$ cat src/rtl/alu_pkg.sv
// rtl/alu_pkg.sv - shared ALU constants, flag indices and sequencer state encoding
package alu_pkg;

    // Flag nibble bit positions: [3]=N [2]=Z [1]=C [0]=V
    localparam int FLAG_N = 3;
    localparam int FLAG_Z = 2;
    localparam int FLAG_C = 1;
    localparam int FLAG_V = 0;

    localparam int DEFAULT_DATA_W = 32;

    typedef enum logic [1:0] {
        IDLE  = 2'd0,
        SHIFT = 2'd1,
        DONE  = 2'd2
    } seq_state_e;

endpackage

$ cat src/rtl/alu_flag_gen.sv
// rtl/alu_flag_gen.sv - NZCV flag update shared by the ALU shift and add units
//
// Ports:
//   result   in  DATA_W  value the flags are derived from
//   carry    in  1       carry produced by the operation
//   flag_in  in  4       incoming flags, [3]=N [2]=Z [1]=C [0]=V
//   s        in  1       1 = update flags from result, 0 = pass flag_in through
//   c_valid  in  1       1 = operation produced a carry, 0 = keep flag_in C
//   new_flag out 4       resulting flags, same bit order as flag_in
module alu_flag_gen
    import alu_pkg::*;
#(
    parameter int DATA_W = DEFAULT_DATA_W
) (
    input  logic [DATA_W-1:0] result,
    input  logic              carry,
    input  logic [3:0]        flag_in,
    input  logic              s,
    input  logic              c_valid,
    output logic [3:0]        new_flag
);

    always_comb begin
        new_flag = flag_in;
        if (s) begin
            new_flag[FLAG_N] = result[DATA_W-1];
            new_flag[FLAG_Z] = (result == '0);
            new_flag[FLAG_C] = c_valid ? carry : flag_in[FLAG_C];
            new_flag[FLAG_V] = flag_in[FLAG_V];
        end
    end

endmodule

$ cat src/rtl/lsl_seq.sv
// rtl/lsl_seq.sv - iterative logical shift left, one bit per clock, with NZCV flags
//
// Ports:
//   clk      in  1       system clock, rising edge
//   rst_n    in  1       synchronous active-low reset
//   start    in  1       request, accepted only in IDLE
//   in1      in  DATA_W  operand, latched on accept
//   in2      in  SHW     unsigned shift amount, latched on accept
//   flag_in  in  4       current flags, latched on accept
//   s        in  1       flag update select, latched on accept
//   busy     out 1       high whenever state != IDLE
//   done     out 1       one-cycle completion pulse
//   result   out DATA_W  shifted value, held until next completion
//   new_flag out 4       output flags, held until next completion
module lsl_seq
    import alu_pkg::*;
#(
    parameter int DATA_W = DEFAULT_DATA_W,
    parameter int SHW    = 4
) (
    input  logic              clk,
    input  logic              rst_n,
    input  logic              start,
    input  logic [DATA_W-1:0] in1,
    input  logic [SHW-1:0]    in2,
    input  logic [3:0]        flag_in,
    input  logic              s,
    output logic              busy,
    output logic              done,
    output logic [DATA_W-1:0] result,
    output logic [3:0]        new_flag
);

    seq_state_e        state_q,    state_d;
    logic [DATA_W-1:0] acc_q,      acc_d;
    logic [SHW-1:0]    cnt_q,      cnt_d;
    logic              carry_q,    carry_d;
    logic [3:0]        flag_q,     flag_d;
    logic              s_q,        s_d;
    logic              c_valid_q,  c_valid_d;
    logic [DATA_W-1:0] result_q,   result_d;
    logic [3:0]        new_flag_q, new_flag_d;
    logic              done_q,     done_d;

    logic [3:0]        flag_gen_out;

    alu_flag_gen #(
        .DATA_W (DATA_W)
    ) u_flag_gen (
        .result   (acc_q),
        .carry    (carry_q),
        .flag_in  (flag_q),
        .s        (s_q),
        .c_valid  (c_valid_q),
        .new_flag (flag_gen_out)
    );

    always_comb begin
        state_d    = state_q;
        acc_d      = acc_q;
        cnt_d      = cnt_q;
        carry_d    = carry_q;
        flag_d     = flag_q;
        s_d        = s_q;
        c_valid_d  = c_valid_q;
        result_d   = result_q;
        new_flag_d = new_flag_q;
        done_d     = 1'b0;

        case (state_q)
            IDLE: begin
                if (start) begin
                    acc_d     = in1;
                    cnt_d     = in2;
                    flag_d    = flag_in;
                    s_d       = s;
                    // A zero-length shift shifts nothing out, so C keeps its old value.
                    carry_d   = flag_in[FLAG_C];
                    c_valid_d = (in2 != '0);
                    state_d   = (in2 != '0) ? SHIFT : DONE;
                end
            end
            SHIFT: begin
                carry_d = acc_q[DATA_W-1];
                acc_d   = acc_q << 1;
                cnt_d   = cnt_q - 1'b1;
                if (cnt_q == SHW'(1)) begin
                    state_d = DONE;
                end
            end
            DONE: begin
                result_d   = acc_q;
                new_flag_d = flag_gen_out;
                done_d     = 1'b1;
                state_d    = IDLE;
            end
            default: begin
                state_d = IDLE;
            end
        endcase
    end

    always_ff @(posedge clk) begin
        if (!rst_n) begin
            state_q    <= IDLE;
            acc_q      <= '0;
            cnt_q      <= '0;
            carry_q    <= 1'b0;
            flag_q     <= 4'b0;
            s_q        <= 1'b0;
            c_valid_q  <= 1'b0;
            result_q   <= '0;
            new_flag_q <= 4'b0;
            done_q     <= 1'b0;
        end else begin
            state_q    <= state_d;
            acc_q      <= acc_d;
            cnt_q      <= cnt_d;
            carry_q    <= carry_d;
            flag_q     <= flag_d;
            s_q        <= s_d;
            c_valid_q  <= c_valid_d;
            result_q   <= result_d;
            new_flag_q <= new_flag_d;
            done_q     <= done_d;
        end
    end

    assign busy     = (state_q != IDLE);
    assign done     = done_q;
    assign result   = result_q;
    assign new_flag = new_flag_q;

endmodule
$ cat config.mk
export PLATFORM = asap7
export DESIGN_NAME = lsl_seq
export DESIGN_NICKNAME = d
export VERILOG_FILES = /design/src/rtl/alu_pkg.sv /design/src/rtl/alu_flag_gen.sv /design/src/rtl/lsl_seq.sv
export SDC_FILE = /design/constraint.sdc
export NUM_CORES = 1
export LEC_CHECK = 0
export BUFFER_PORTS_ARGS = -buffer_cell BUFx4_ASAP7_75t_R
export CAP_MARGIN = 0
export CORE_ASPECT_RATIO = 0.8
export CORE_MARGIN = 1
export CORE_UTILIZATION = 61
export CORNER = TC
export DETAILED_ROUTE_END_ITERATION = 8
export PLACE_DENSITY = 0.89
export SLEW_MARGIN = 5
export SYNTH_ARGS = -nofsm -noshare
export SYNTH_HDL_FRONTEND = slang
export SYNTH_SLANG_ARGS = --single-unit
$ cat constraint.sdc
# times in ps, capacitances in fF
create_clock -name clk -period 419 [get_ports clk]
set_input_delay 41.9 -clock clk [delete_from_list [all_inputs] [get_ports clk]]
set_output_delay 41.9 -clock clk [all_outputs]
set_load 1 [all_outputs]
==> flow_summary.rst, run 1 <==
.. list-table::
   :header-rows: 1

   * - Metric
     - Value
   * - Routed wire per std cell
     - 1.94 um
   * - Number of nets at the end of the flow
     - around 530
   * - Async set-reset flop share out of synthesis
     - 0%
   * - DP Area
     - 64.1 um2
   * - Number of buffers created by CTS
     - 9
   * - Sum of buffers and inverters on the critical path
     - 2
   * - Proportion of layout cells with a drive suffix above 1
     - 32.3%
   * - Compound-gate portion of the synthesized area
     - 30.2%
   * - Sequential fraction of the synthesis area
     - 41.9%
   * - Min Tclk post-route
     - 345 ps
   * - Fillers
     - 474
   * - CP startpoint kind
     - flip-flop
   * - Setup fix buffers added after clock tree synthesis
     - 0
   * - Pins over their slew limit
     - 0
   * - Kind of cell adding the most delay to the critical path
     - flip-flops
   * - Clock Skews
     - 3.85 ps
   * - Ports
     - 82
   * - Reg clk slew, reported paths
     - about 25 ps
   * - Critical path required time
     - 377 ps
   * - Most numerous cell in the Yosys netlist
     - DFFHQNx1_ASAP7_75t_R
   * - Tot GR Track Use
     - 9.78%
   * - Number of global-route vias before repair
     - about 3.9k
   * - Number of DRC violations after detailed-routing iteration 0
     - between 150 and 200
   * - Number of search-and-repair iterations in the first detailed-routing pass
     - 4
   * - Post-synthesis instance area
     - 57.1 um2
   * - Number of register bits inferred by synthesis
     - 82
   * - Combinational family with the most area after synthesis
     - compound AO/OA/AOI/OAI gates
   * - Count of clock tree sinks
     - 82
   * - Lkg Pwr
     - 58.3 nW
   * - Tightest Hold Check Type
     - in2reg
   * - Cell type with the highest aggregate area in the netlist
     - DFFHQNx1_ASAP7_75t_R
   * - Antenna cells
     - 0
   * - Maximum fanout along the worst path
     - 24
   * - Chain of cells forming the critical path
     - BUFx3 > NAND2x1 > BUFx4
   * - Routed vias/inst
     - 7.47
   * - Slowest stage delay, CP
     - 122 ps
   * - Share of the synthesized area in the top cell type
     - 41.9%
   * - Row count
     - 31
   * - Nature of the critical path endpoint
     - primary output
   * - Remaining Overflow, GRT
     - 0
   * - Number of gates given a new drive strength after cts
     - 0
   * - CTS Hold Buffers Added
     - 0
   * - Synth cell types
     - 31
   * - Number of synthesis warnings
     - 1
   * - Largest net degree at the start of global routing
     - 68
   * - Final-report setup violation count
     - 0
   * - Sum of negative setup slack
     - 0 ps
   * - Clock latency at the later pin of the worst-skew pair
     - 65 ps
   * - Clock root buffer master
     - BUFx4_ASAP7_75t_R
   * - Number of H-tree branching levels
     - 3
   * - Area of all placed cells without fillers
     - 65.8 um2
   * - Width of the chip
     - 12.8 um
   * - Total Power Consumption
     - 0.558 mW
   * - Cells after Synth
     - around 430
   * - Initial cell density of the core
     - between 60 and 70%
   * - Area share of fa/ha/maj cells after synthesis
     - 0%
   * - Buffer depth of the longest clock path
     - 2
   * - Most common library cells after synthesis
     - DFFHQNx1_ASAP7_75t_R (82), INVx1_ASAP7_75t_R (79), OA211x2_ASAP7_75t_R (42)
   * - Share of the synthesized netlist area taken by xor and xnor gates
     - 0%
   * - Final hold slack
     - 14.7 ps
   * - Peak clock frequency supported by timing
     - 2900 MHz
   * - Setup repair after global routing missed its margin
     - false
   * - Share of the core filled with cells in the final layout
     - 73.1%
   * - Global-route wire length before repair
     - 1740 um
   * - Setup CP Type
     - reg2out
   * - Residual DRC count
     - 0
   * - Maximum vdd drop
     - 3.62 mV
   * - Final GP Congestion
     - 0.577
   * - Routed wire length
     - 1080 um
   * - Worst Max-Slew Pin Slew
     - between 150 and 200 ps
   * - Worst path slowest cell
     - DFFHQNx1_ASAP7_75t_R
   * - DP HPWL
     - 771 um
   * - Port Buf Inserts
     - 81
   * - Count of nets left with antenna violations after detail routing
     - 0
   * - Primary flip-flop cell chosen by synthesis mapping
     - DFFHQNx1_ASAP7_75t_R
   * - Max-capacitance violation count
     - 0
   * - Number of endpoints with negative hold slack in the final report
     - 0
   * - Share of the cycle needed by the critical path after routing
     - 82.3%
   * - Total Die Area
     - about 140 um2
   * - Vias
     - 4147
   * - Chip Height
     - 10.7 um
   * - Core footprint
     - 89.9 um2
   * - PD cells
     - 8480 mW/mm2
   * - Top cells by area, synth
     - DFFHQNx1_ASAP7_75t_R (42%), AOI221x1_ASAP7_75t_R (11%), OA211x2_ASAP7_75t_R (8.6%)
   * - Mean instance size in the synthesized netlist
     - 0.133 um2
   * - Arrival @ worst endpoint
     - ~300 ps
   * - Result of the run
     - finished clean
   * - Worst relative slew slack
     - 39.7%
   * - Area added between synthesis and finish
     - 15.3%
   * - Clock tree from TritonCTS
     - built
   * - Area share of and/or/nand/nor cells after synthesis
     - between 10% and 20%
   * - Syn nets
     - approximately 470
==> final timing paths <==
check                           startpoint         to  slack (ps)  cells after the start
worst max register to register  state_q[0]   cnt_q[2]          92                      4
worst min register to register    cnt_q[1]   cnt_q[1]          68                      1
worst min-delay path            flag_in[3]  flag_q[3]          15                      2
worst max-delay path            state_q[0]       busy          74                      3
==> cell usage in the layout, fill, tap and decap left out, types with 2 or more instances in the layout <==
| cell type | instances |
|---|---|
| BUFx4_ASAP7_75t_R | 90 |
| DFFHQNx1_ASAP7_75t_R | 81 |
| INVx1_ASAP7_75t_R | 79 |
| OA211x2_ASAP7_75t_R | 42 |
| NAND2x1_ASAP7_75t_R | 40 |
| AO21x1_ASAP7_75t_R | 40 |
| AND3x1_ASAP7_75t_R | 35 |
| AOI221x1_ASAP7_75t_R | 31 |
| AND4x1_ASAP7_75t_R | 6 |
| INVx3_ASAP7_75t_R | 5 |
| OA21x2_ASAP7_75t_R | 5 |
| BUFx3_ASAP7_75t_R | 5 |
| AND5x1_ASAP7_75t_R | 4 |
| AND2x2_ASAP7_75t_R | 3 |
| OR3x1_ASAP7_75t_R | 3 |
| OAI21x1_ASAP7_75t_R | 3 |
| AND2x4_ASAP7_75t_R | 2 |
| AO32x1_ASAP7_75t_R | 2 |
| OR4x1_ASAP7_75t_R | 2 |
| AOI21x1_ASAP7_75t_R | 2 |
| AO22x1_ASAP7_75t_R | 2 |
| AO221x1_ASAP7_75t_R | 2 |
==> layer usage <==
metal / global-route usage (%) / share of wire (%) / routed length [um] / up-vias
M1: - / - / - / 1609
M2: 21.4 / 36 / 384 / 2158
M3: 19.1 / 48 / 513 / 318
M4: 3.72 / 12 / 126 / 62
M5: 3.59 / 4.7 / 51 / 0
M6: 0 / 0 / 0 / 0
M7: 0 / 0 / 0 / -
==> power breakdown <==
group	leakage [nW]	internal, mW	total [mW]	switching, mW
sequential	18.4	0.264	0.289	0.0246
combinational	37.7	0.0625	0.120	0.0573
clock	2.17	0.0686	0.149	0.0805
==> cells by family (layout without fill, tap and decap cells) <==
logic type	Yosys count	after routing
AOI/OAI and AO/OA	133	133
buffers and inverters	117	182
and+or+nand+nor	96	96
DFF	82	82
==> metrics by stage <==
step,setup WS (ps),std cells
floorplan,208,428
detailed placement,108,540
global route,62.3,555
finish,74.0,555
global placement,116,540
CTS,74.6,555
==> layout make-up <==
type	count	area (um2)	share of cell area, %
Clock buffer	11	1.43	2.17
Clock inverter	4	0.292	0.443
Inverter	81	3.62	5.50
Multi-Input combinational cell	229	26.0	39.5
Sequential cell	82	23.9	36.4
Tap cell	62	1.81	2.75
Timing Repair Buffer	86	8.70	13.2
==> flip-flops by register name, summed over array words and instances (netlist names) <==
signal and flops:
state_q 2, c_valid_q 1, s_q 1, flag_q 4, cnt_q 4, result 32, new_flag 4, carry_q 1
acc_q 32, done 1
==> worst reg2reg max path, delay by kind of cell (launching register included) <==
| family | cells | stage delay [ps] |
|---|---|---|
| AOI/OAI and AO/OA | 3 | 123 |
| DFF | 1 | 122 |
| buffers and inverters | 1 | 81 |
Power figures use the tool's default switching activity.
==> inputs of run 2 (changes only) <==
--- a/config.mk
+++ b/config.mk
@@ -5,14 +5,15 @@
 export SDC_FILE = /design/constraint.sdc
 export NUM_CORES = 1
 export LEC_CHECK = 0
+export ABC_AREA = 1
 export BUFFER_PORTS_ARGS = -buffer_cell BUFx4_ASAP7_75t_R
 export CAP_MARGIN = 0
 export CORE_ASPECT_RATIO = 0.8
 export CORE_MARGIN = 1
-export CORE_UTILIZATION = 61
+export CORE_UTILIZATION = 51
 export CORNER = TC
 export DETAILED_ROUTE_END_ITERATION = 8
-export PLACE_DENSITY = 0.89
+export PLACE_DENSITY = 0.8
 export SLEW_MARGIN = 5
 export SYNTH_ARGS = -nofsm -noshare
 export SYNTH_HDL_FRONTEND = slang
==> constraint.sdc (replaced) <==
# times in ps, capacitances in fF
create_clock -name clk -period 295 [get_ports clk]
set_input_delay 29.5 -clock clk [delete_from_list [all_inputs] [get_ports clk]]
set_output_delay 29.5 -clock clk [all_outputs]
set_load 1 [all_outputs]
==> run 2 against run 1 <==
  * Setup slack worse by 47 ps
  * Area after synthesis is 1.6% lower
  * Largest power group unchanged
  * Sequential power is 37% higher
  * Register-to-register slack worse by 65 ps
  * Non-clock buffer count is 8 higher
  * Combinational power is 53% higher
  * Die area is 15% higher
  * Highest routed layer unchanged
  * Synthesized cell count is 1.4% lower
  * Worst hold slack worse by 6.6 ps
  * Wire length is 1.9% lower
  * Cell count is 3.2% higher
==> flow_summary.rst, run 2 <==
.. list-table::
   :header-rows: 1

   * - Metric
     - Value
   * - Antenna cells
     - 0
   * - Pre-CTS setup slack
     - 29.3 ps
   * - Max-capacitance violation count
     - 0
   * - Routed vias/inst
     - between 6 and 7
   * - Ports
     - between 80 and 90
   * - Number of global-route vias before repair
     - 3746
   * - FF-to-FF setup slack
     - about 27 ps
   * - Critical path required time
     - 346 ps
   * - Clock root buffer master
     - BUFx4_ASAP7_75t_R
   * - Primary flip-flop cell chosen by synthesis mapping
     - DFFHQNx1_ASAP7_75t_R
   * - PD cells
     - 12900 mW/mm2
   * - Width of the chip
     - 13.7 um
   * - Max Used Layer
     - M5
   * - Total Power Consumption
     - 0.869 mW
   * - Nature of the critical path endpoint
     - flip-flop
   * - M3 Routed Length
     - 477 um
   * - Tightest Hold Check Type
     - in2reg
   * - Maximum vdd drop
     - 4.00 mV
   * - Cells after Synth
     - 422
   * - Port Buf Inserts
     - slightly above 80
   * - Chip Height
     - 11.4 um
   * - Async set-reset flop share out of synthesis
     - 0%
   * - Count of nets left with antenna violations after detail routing
     - 0
   * - Buffer depth of the longest clock path
     - 2
   * - Synth cell types
     - 30
   * - Post-synthesis instance area
     - 56.2 um2
   * - Routed wire length
     - 1060 um
   * - Sequential cell area
     - 23.9 um2
   * - Count of clock tree sinks
     - slightly above 80
   * - Row count
     - 34
   * - Remaining Overflow, GRT
     - 0
   * - Routed wire per std cell
     - approximately 1.8 um
   * - Final hold slack
     - 8.07 ps
   * - Pins over their slew limit
     - 0
   * - Cell type with the highest aggregate area in the netlist
     - DFFHQNx1_ASAP7_75t_R
   * - Share of the synthesized area in the top cell type
     - 42.6%
   * - Clock latency at the later pin of the worst-skew pair
     - 65 ps
   * - Length of routed M4 wiring
     - 96 um
   * - Largest net degree at the start of global routing
     - 42
   * - Maximum fanout along the worst path
     - 15
   * - Arrival @ worst endpoint
     - 319 ps
   * - Mean instance size in the synthesized netlist
     - 0.133 um2
   * - Proportion of layout cells with a drive suffix above 1
     - 42.0%
   * - Core footprint
     - roughly 110 um2
   * - Number of DRC violations after detailed-routing iteration 0
     - ~50
   * - Number of search-and-repair iterations in the first detailed-routing pass
     - 4
   * - Initial cell density of the core
     - a little over half
   * - Setup repair after global routing missed its margin
     - false
   * - Lkg Pwr
     - approximately 64 nW
   * - Number of endpoints with negative hold slack in the final report
     - 0
   * - Top cells by area, synth
     - DFFHQNx1_ASAP7_75t_R (43%), OA21x2_ASAP7_75t_R (9.8%), AOI21x1_ASAP7_75t_R (8.7%)
   * - Setup CP Type
     - reg2reg
   * - Footprint of the multi-input gates
     - 26.8 um2
   * - Global-route wire length before repair
     - 1750 um
   * - Min Tclk post-route
     - 268 ps
   * - Setup fix buffers added after clock tree synthesis
     - 0
   * - Number of synthesis warnings
     - 1
   * - Final GP Congestion
     - 0.554
   * - Fillers
     - 563
   * - Final-report setup violation count
     - 0
   * - Sum of negative setup slack
     - 0 ps
   * - Most numerous cell in the Yosys netlist
     - DFFHQNx1_ASAP7_75t_R
   * - Area added between synthesis and finish
     - 20.4%
   * - Number of nets at the end of the flow
     - around 540
   * - Number of buffers created by CTS
     - 9
   * - Syn nets
     - 466
   * - Worst relative slew slack
     - roughly two thirds
   * - Routed M2 length
     - ~440 um
   * - Tot GR Track Use
     - around 8.7%
   * - DP HPWL
     - 762 um
   * - Most common library cell in the layout ignoring fill and taps
     - BUFx4_ASAP7_75t_R
   * - Sequential fraction of the synthesis area
     - 42.6%
   * - Number of H-tree branching levels
     - 3
   * - Clock tree from TritonCTS
     - built
   * - Crit path setup slack, layout
     - between 20 and 30 ps
   * - Commonest cells after routing, fill and taps aside
     - BUFx4_ASAP7_75t_R (90), DFFHQNx1_ASAP7_75t_R (82), OA21x2_ASAP7_75t_R (54), INVx1_ASAP7_75t_R (50), AO21x1_ASAP7_75t_R (43)
   * - Clock Skews
     - around 4.7 ps
   * - Most common library cells after synthesis
     - DFFHQNx1_ASAP7_75t_R (82), OA21x2_ASAP7_75t_R (54), INVx1_ASAP7_75t_R (50)
   * - Worst Max-Slew Pin Slew
     - 113 ps
   * - Share of the cycle needed by the critical path after routing
     - 90.9%
   * - Total Die Area
     - approximately 160 um2
   * - Number of register bits inferred by synthesis
     - 82
   * - Residual DRC count
     - 0
   * - Reg clk slew, reported paths
     - around 27 ps
   * - CP startpoint kind
     - flip-flop
   * - Vias
     - about 3.9k
   * - Result of the run
     - finished clean
   * - Peak clock frequency supported by timing
     - 3730 MHz
[run 2: cell count changes in the layout (fill, tap and decap cells not counted), moves of 30 or more]
cell and change:
OA211x2_ASAP7_75t_R -38, OA21x2_ASAP7_75t_R +49, AOI221x1_ASAP7_75t_R -31, AOI21x1_ASAP7_75t_R +40
AND2x2_ASAP7_75t_R +30, AND3x1_ASAP7_75t_R -34
[run 2: worst paths after layout]
| path | from | endpoint | cells after the start |
|---|---|---|---|
| worst max-delay path | state_q[0] | acc_q[18] | 6 |
| worst max register to register | state_q[0] | acc_q[18] | 6 |
| worst min-delay path | flag_in[0] | flag_q[0] | 3 |
| worst min register to register | acc_q[2] | result[2] | 1 |
[run 2: final cells by class]
type / instances / share of cell area, %
clock inverter: 4 / 0.862
timing repair buffer: 94 / 14.2
tap: 68 / 2.93
sequential: 82 / 35.4
inverter: 55 / 3.73
multi-input combinational: 258 / 39.6
clock buffer: 12 / 3.30
[run 2: metal layers]
layer | vias to the layer above | GRT usage (%)
M1 | 1555 | -
M2 | 2059 | 20.1
M3 | 197 | 16.4
M4 | 53 | 3.20
M5 | 0 | 2.89
M6 | 0 | 0
M7 | - | 0
[run 2: power by group]
part	switching (mW)	leakage (nW)	internal, mW
sequential	0.0295	18.3	0.367
clock	0.126	3.67	0.163
combinational	0.0888	41.9	0.0941
total	0.244	63.9	0.625
[run 2: worst max-delay path, cell delays in order (launching register included)]
cell                  delay (ps)
DFFHQNx1_ASAP7_75t_R          89
NOR2x2_ASAP7_75t_R            34
INVx2_ASAP7_75t_R             43
BUFx6f_ASAP7_75t_R            40
NAND2x1_ASAP7_75t_R           12
OA21x2_ASAP7_75t_R            19
AOI21x1_ASAP7_75t_R           12
[run 2: logic make-up (layout without fill, tap and decap cells)]
logic type,after synthesis,count (layout),share of synthesized area (%)
compound gates,170,170,32.9
buf+inv,82,165,9.76
simple gates,87,87,14.5
xor+xnor,1,1,0.286
flops,82,82,42.6
[run 2: through the flow]
stage	utilization (%)	std cells	cell area, um2
5_1_grt	63.2	573	67.6
3_3_place_gp	60.2	552	64.4
3_5_place_dp	60.2	552	64.4
4_1_cts	63.0	571	67.5
6_report	63.2	573	67.6
2_1_floorplan	-	422	56.2
[run 2: repair_timing]
item                                    in CTS  in global routing
endpoints found under the setup margin       0                  0
hold buffers                                 3                  2
resized for setup                            0                  0
endpoints found under the hold margin        3                  2
==> inputs of run 3 (changes only) <==
--- a/config.mk
+++ b/config.mk
@@ -14,6 +14,7 @@
 export CORNER = TC
 export DETAILED_ROUTE_END_ITERATION = 8
 export PLACE_DENSITY = 0.8
+export RECOVER_POWER = 100
 export SLEW_MARGIN = 5
 export SYNTH_ARGS = -nofsm -noshare
 export SYNTH_HDL_FRONTEND = slang
==> run 3 against run 2 <==
  * Wire length is essentially flat
  * Sequential power is essentially flat
  * Non-clock buffer count is the same
  * First-iteration DRC count grew 27%
  * Largest cell class unchanged
  * Power shrank 0.20%
  * Highest routed layer unchanged
  * Via count grew 0.47%
  * Core utilization shrank 0.18 points
  * Combinational power is essentially flat
  * Design area shrank 0.28%
  * Critical endpoint is now result[12]
==> flow_summary.rst, run 3 (same netlist as run 2, synthesis figures left out) <==
.. list-table::
   :header-rows: 1

   * - Metric
     - Value
   * - Result of the run
     - finished clean
   * - DP HPWL
     - 762 um
   * - FF-to-FF setup slack
     - 21 ps
   * - Antenna cells
     - 0
   * - Chip Height
     - 11.4 um
   * - Routed wire per std cell
     - roughly 1.8 um
   * - Port Buf Inserts
     - 81
   * - Global-route wire length before repair
     - 1750 um
   * - Worst Max-Slew Pin Slew
     - 139 ps
   * - Residual DRC count
     - 0
   * - Max-capacitance violation count
     - 0
   * - Pre-CTS setup slack
     - 29.3 ps
   * - Core footprint
     - about 110 um2
   * - Setup repair after global routing missed its margin
     - false
   * - Lkg Pwr
     - 63.4 nW
   * - Buffer depth of the longest clock path
     - 2
   * - Worst path slowest cell
     - DFFHQNx1_ASAP7_75t_R
   * - Maximum fanout along the worst path
     - 19
   * - Number of endpoints with negative hold slack in the final report
     - 0
   * - Routed wire length
     - ~1100 um
   * - Min Tclk post-route
     - 274 ps
   * - Nature of the critical path endpoint
     - flip-flop
   * - Final GP Congestion
     - between 0.5 and 0.6
   * - Setup CP Type
     - reg2reg
   * - Number of search-and-repair iterations in the first detailed-routing pass
     - 4
   * - Row count
     - 34
   * - Area added between synthesis and finish
     - 20.1%
   * - Tightest Hold Check Type
     - in2reg
   * - Clock root buffer master
     - BUFx4_ASAP7_75t_R
   * - Sum of negative setup slack
     - 0 ps
   * - Initial cell density of the core
     - 52.5%
   * - Largest net degree at the start of global routing
     - 42
   * - Final-report setup violation count
     - 0
   * - Count of nets left with antenna violations after detail routing
     - 0
   * - Clock Skews
     - about 4.7 ps
   * - Commonest cells after routing, fill and taps aside
     - BUFx4_ASAP7_75t_R (90), DFFHQNx1_ASAP7_75t_R (82), OA21x2_ASAP7_75t_R (54), INVx1_ASAP7_75t_R (51), AO21x1_ASAP7_75t_R (44)
   * - Clock tree from TritonCTS
     - built
   * - CP startpoint kind
     - flip-flop
   * - Number of buffers created by CTS
     - 9
   * - Pins over their slew limit
     - 0
   * - Chain of cells forming the critical path
     - NAND2x1 > INVx2 > BUFx2 > AOI21x1
   * - Ports
     - slightly above 80
   * - Tot GR Track Use
     - 8.70%
   * - Share of the cycle needed by the critical path after routing
     - slightly above 90%
   * - Count of clock tree sinks
     - 82
   * - Maximum vdd drop
     - 4.00 mV
   * - Width of the chip
     - 13.7 um
   * - Most common library cell in the layout ignoring fill and taps
     - BUFx4_ASAP7_75t_R
   * - Total Die Area
     - 156 um2
   * - Worst relative slew slack
     - 56.7%
   * - PD cells
     - 12900 mW/mm2
   * - Routed vias/inst
     - slightly below 7
   * - Crit path setup slack, layout
     - 21.2 ps
   * - Remaining Overflow, GRT
     - 0
   * - Proportion of layout cells with a drive suffix above 1
     - 41.6%
   * - Reg clk slew, reported paths
     - approximately 27 ps
   * - Arrival @ worst endpoint
     - 324 ps
   * - Number of H-tree branching levels
     - 3
   * - Peak clock frequency supported by timing
     - 3650 MHz
   * - Number of global-route vias before repair
     - roughly 3.7k
   * - Critical path required time
     - roughly 340 ps
   * - Vias
     - 3882
   * - Number of DRC violations after detailed-routing iteration 0
     - 65
   * - Clock latency at the later pin of the worst-skew pair
     - 65 ps
   * - Number of nets at the end of the flow
     - around 540
   * - Slowest stage delay, CP
     - 86 ps
-- run 3: repair_timing --
action,4_1_cts,5_1_grt
hold endpoints to repair,3,2
setup buffers,0,0
hold buffers,3,2
gates resized for setup,0,0
-- run 3: cell type report --
class / instances / area (um2)
Clock buffer: 12 / 2.23
Clock inverter: 4 / 0.583
Fill cell: 565 / 39.6
Inverter: 55 / 2.49
Multi-Input combinational cell: 258 / 26.8
Sequential cell: 82 / 23.9
Tap cell: 68 / 1.98
Timing Repair Buffer: 94 / 9.48
-- run 3: metrics by stage --
stage          hold WS (ps)  instance area, um2  instances  util (%)  power (mW)
2_1_floorplan          40.3                56.2        422         -       0.557
3_5_place_dp           60.3                64.4        552      60.2       0.593
6_report               8.22                67.4        573      63.0       0.867
3_3_place_gp           59.3                64.4        552      60.2       0.591
4_1_cts               0.401                67.5        571      63.0       0.872
5_1_grt                4.06                67.4        573      63.0       0.889
-- run 3: path summary, 6_finish.rpt --
kind                            depth (start not counted)       start          to
worst max register to register                          4  state_q[0]  result[12]
worst min register to register                          1    acc_q[2]   result[2]
worst min-delay path                                    3      in1[0]    acc_q[0]
worst max-delay path                                    4  state_q[0]  result[12]
-- run 3: metal layers --
layer / global-route usage [%] / routed length [um] / vias to the layer above / share of wire (%)
M6: 0 / 0 / 0 / 0
M4: 3.20 / 98 / 53 / 9.3
M5: 2.89 / 43 / 0 / 4.1
M3: 16.4 / 478 / 212 / 45
M7: 0 / 0 / - / 0
M1: - / - / 1555 / -
M2: 20.1 / 437 / 2062 / 41
-- run 3: critical path, delay by kind of cell, from the launching register on --
family,cells,cell delay (ps)
AOI/OAI and AO/OA,1,23
and+or+nand+nor,1,35
DFF,1,86
buffers and inverters,2,106
-- run 3: power breakdown --
group / total (mW) / internal, mW / switching [mW]
Sequential: 0.397 / 0.367 / 0.0295
Combinational: 0.181 / 0.0930 / 0.0884
Clock: 0.289 / 0.163 / 0.125
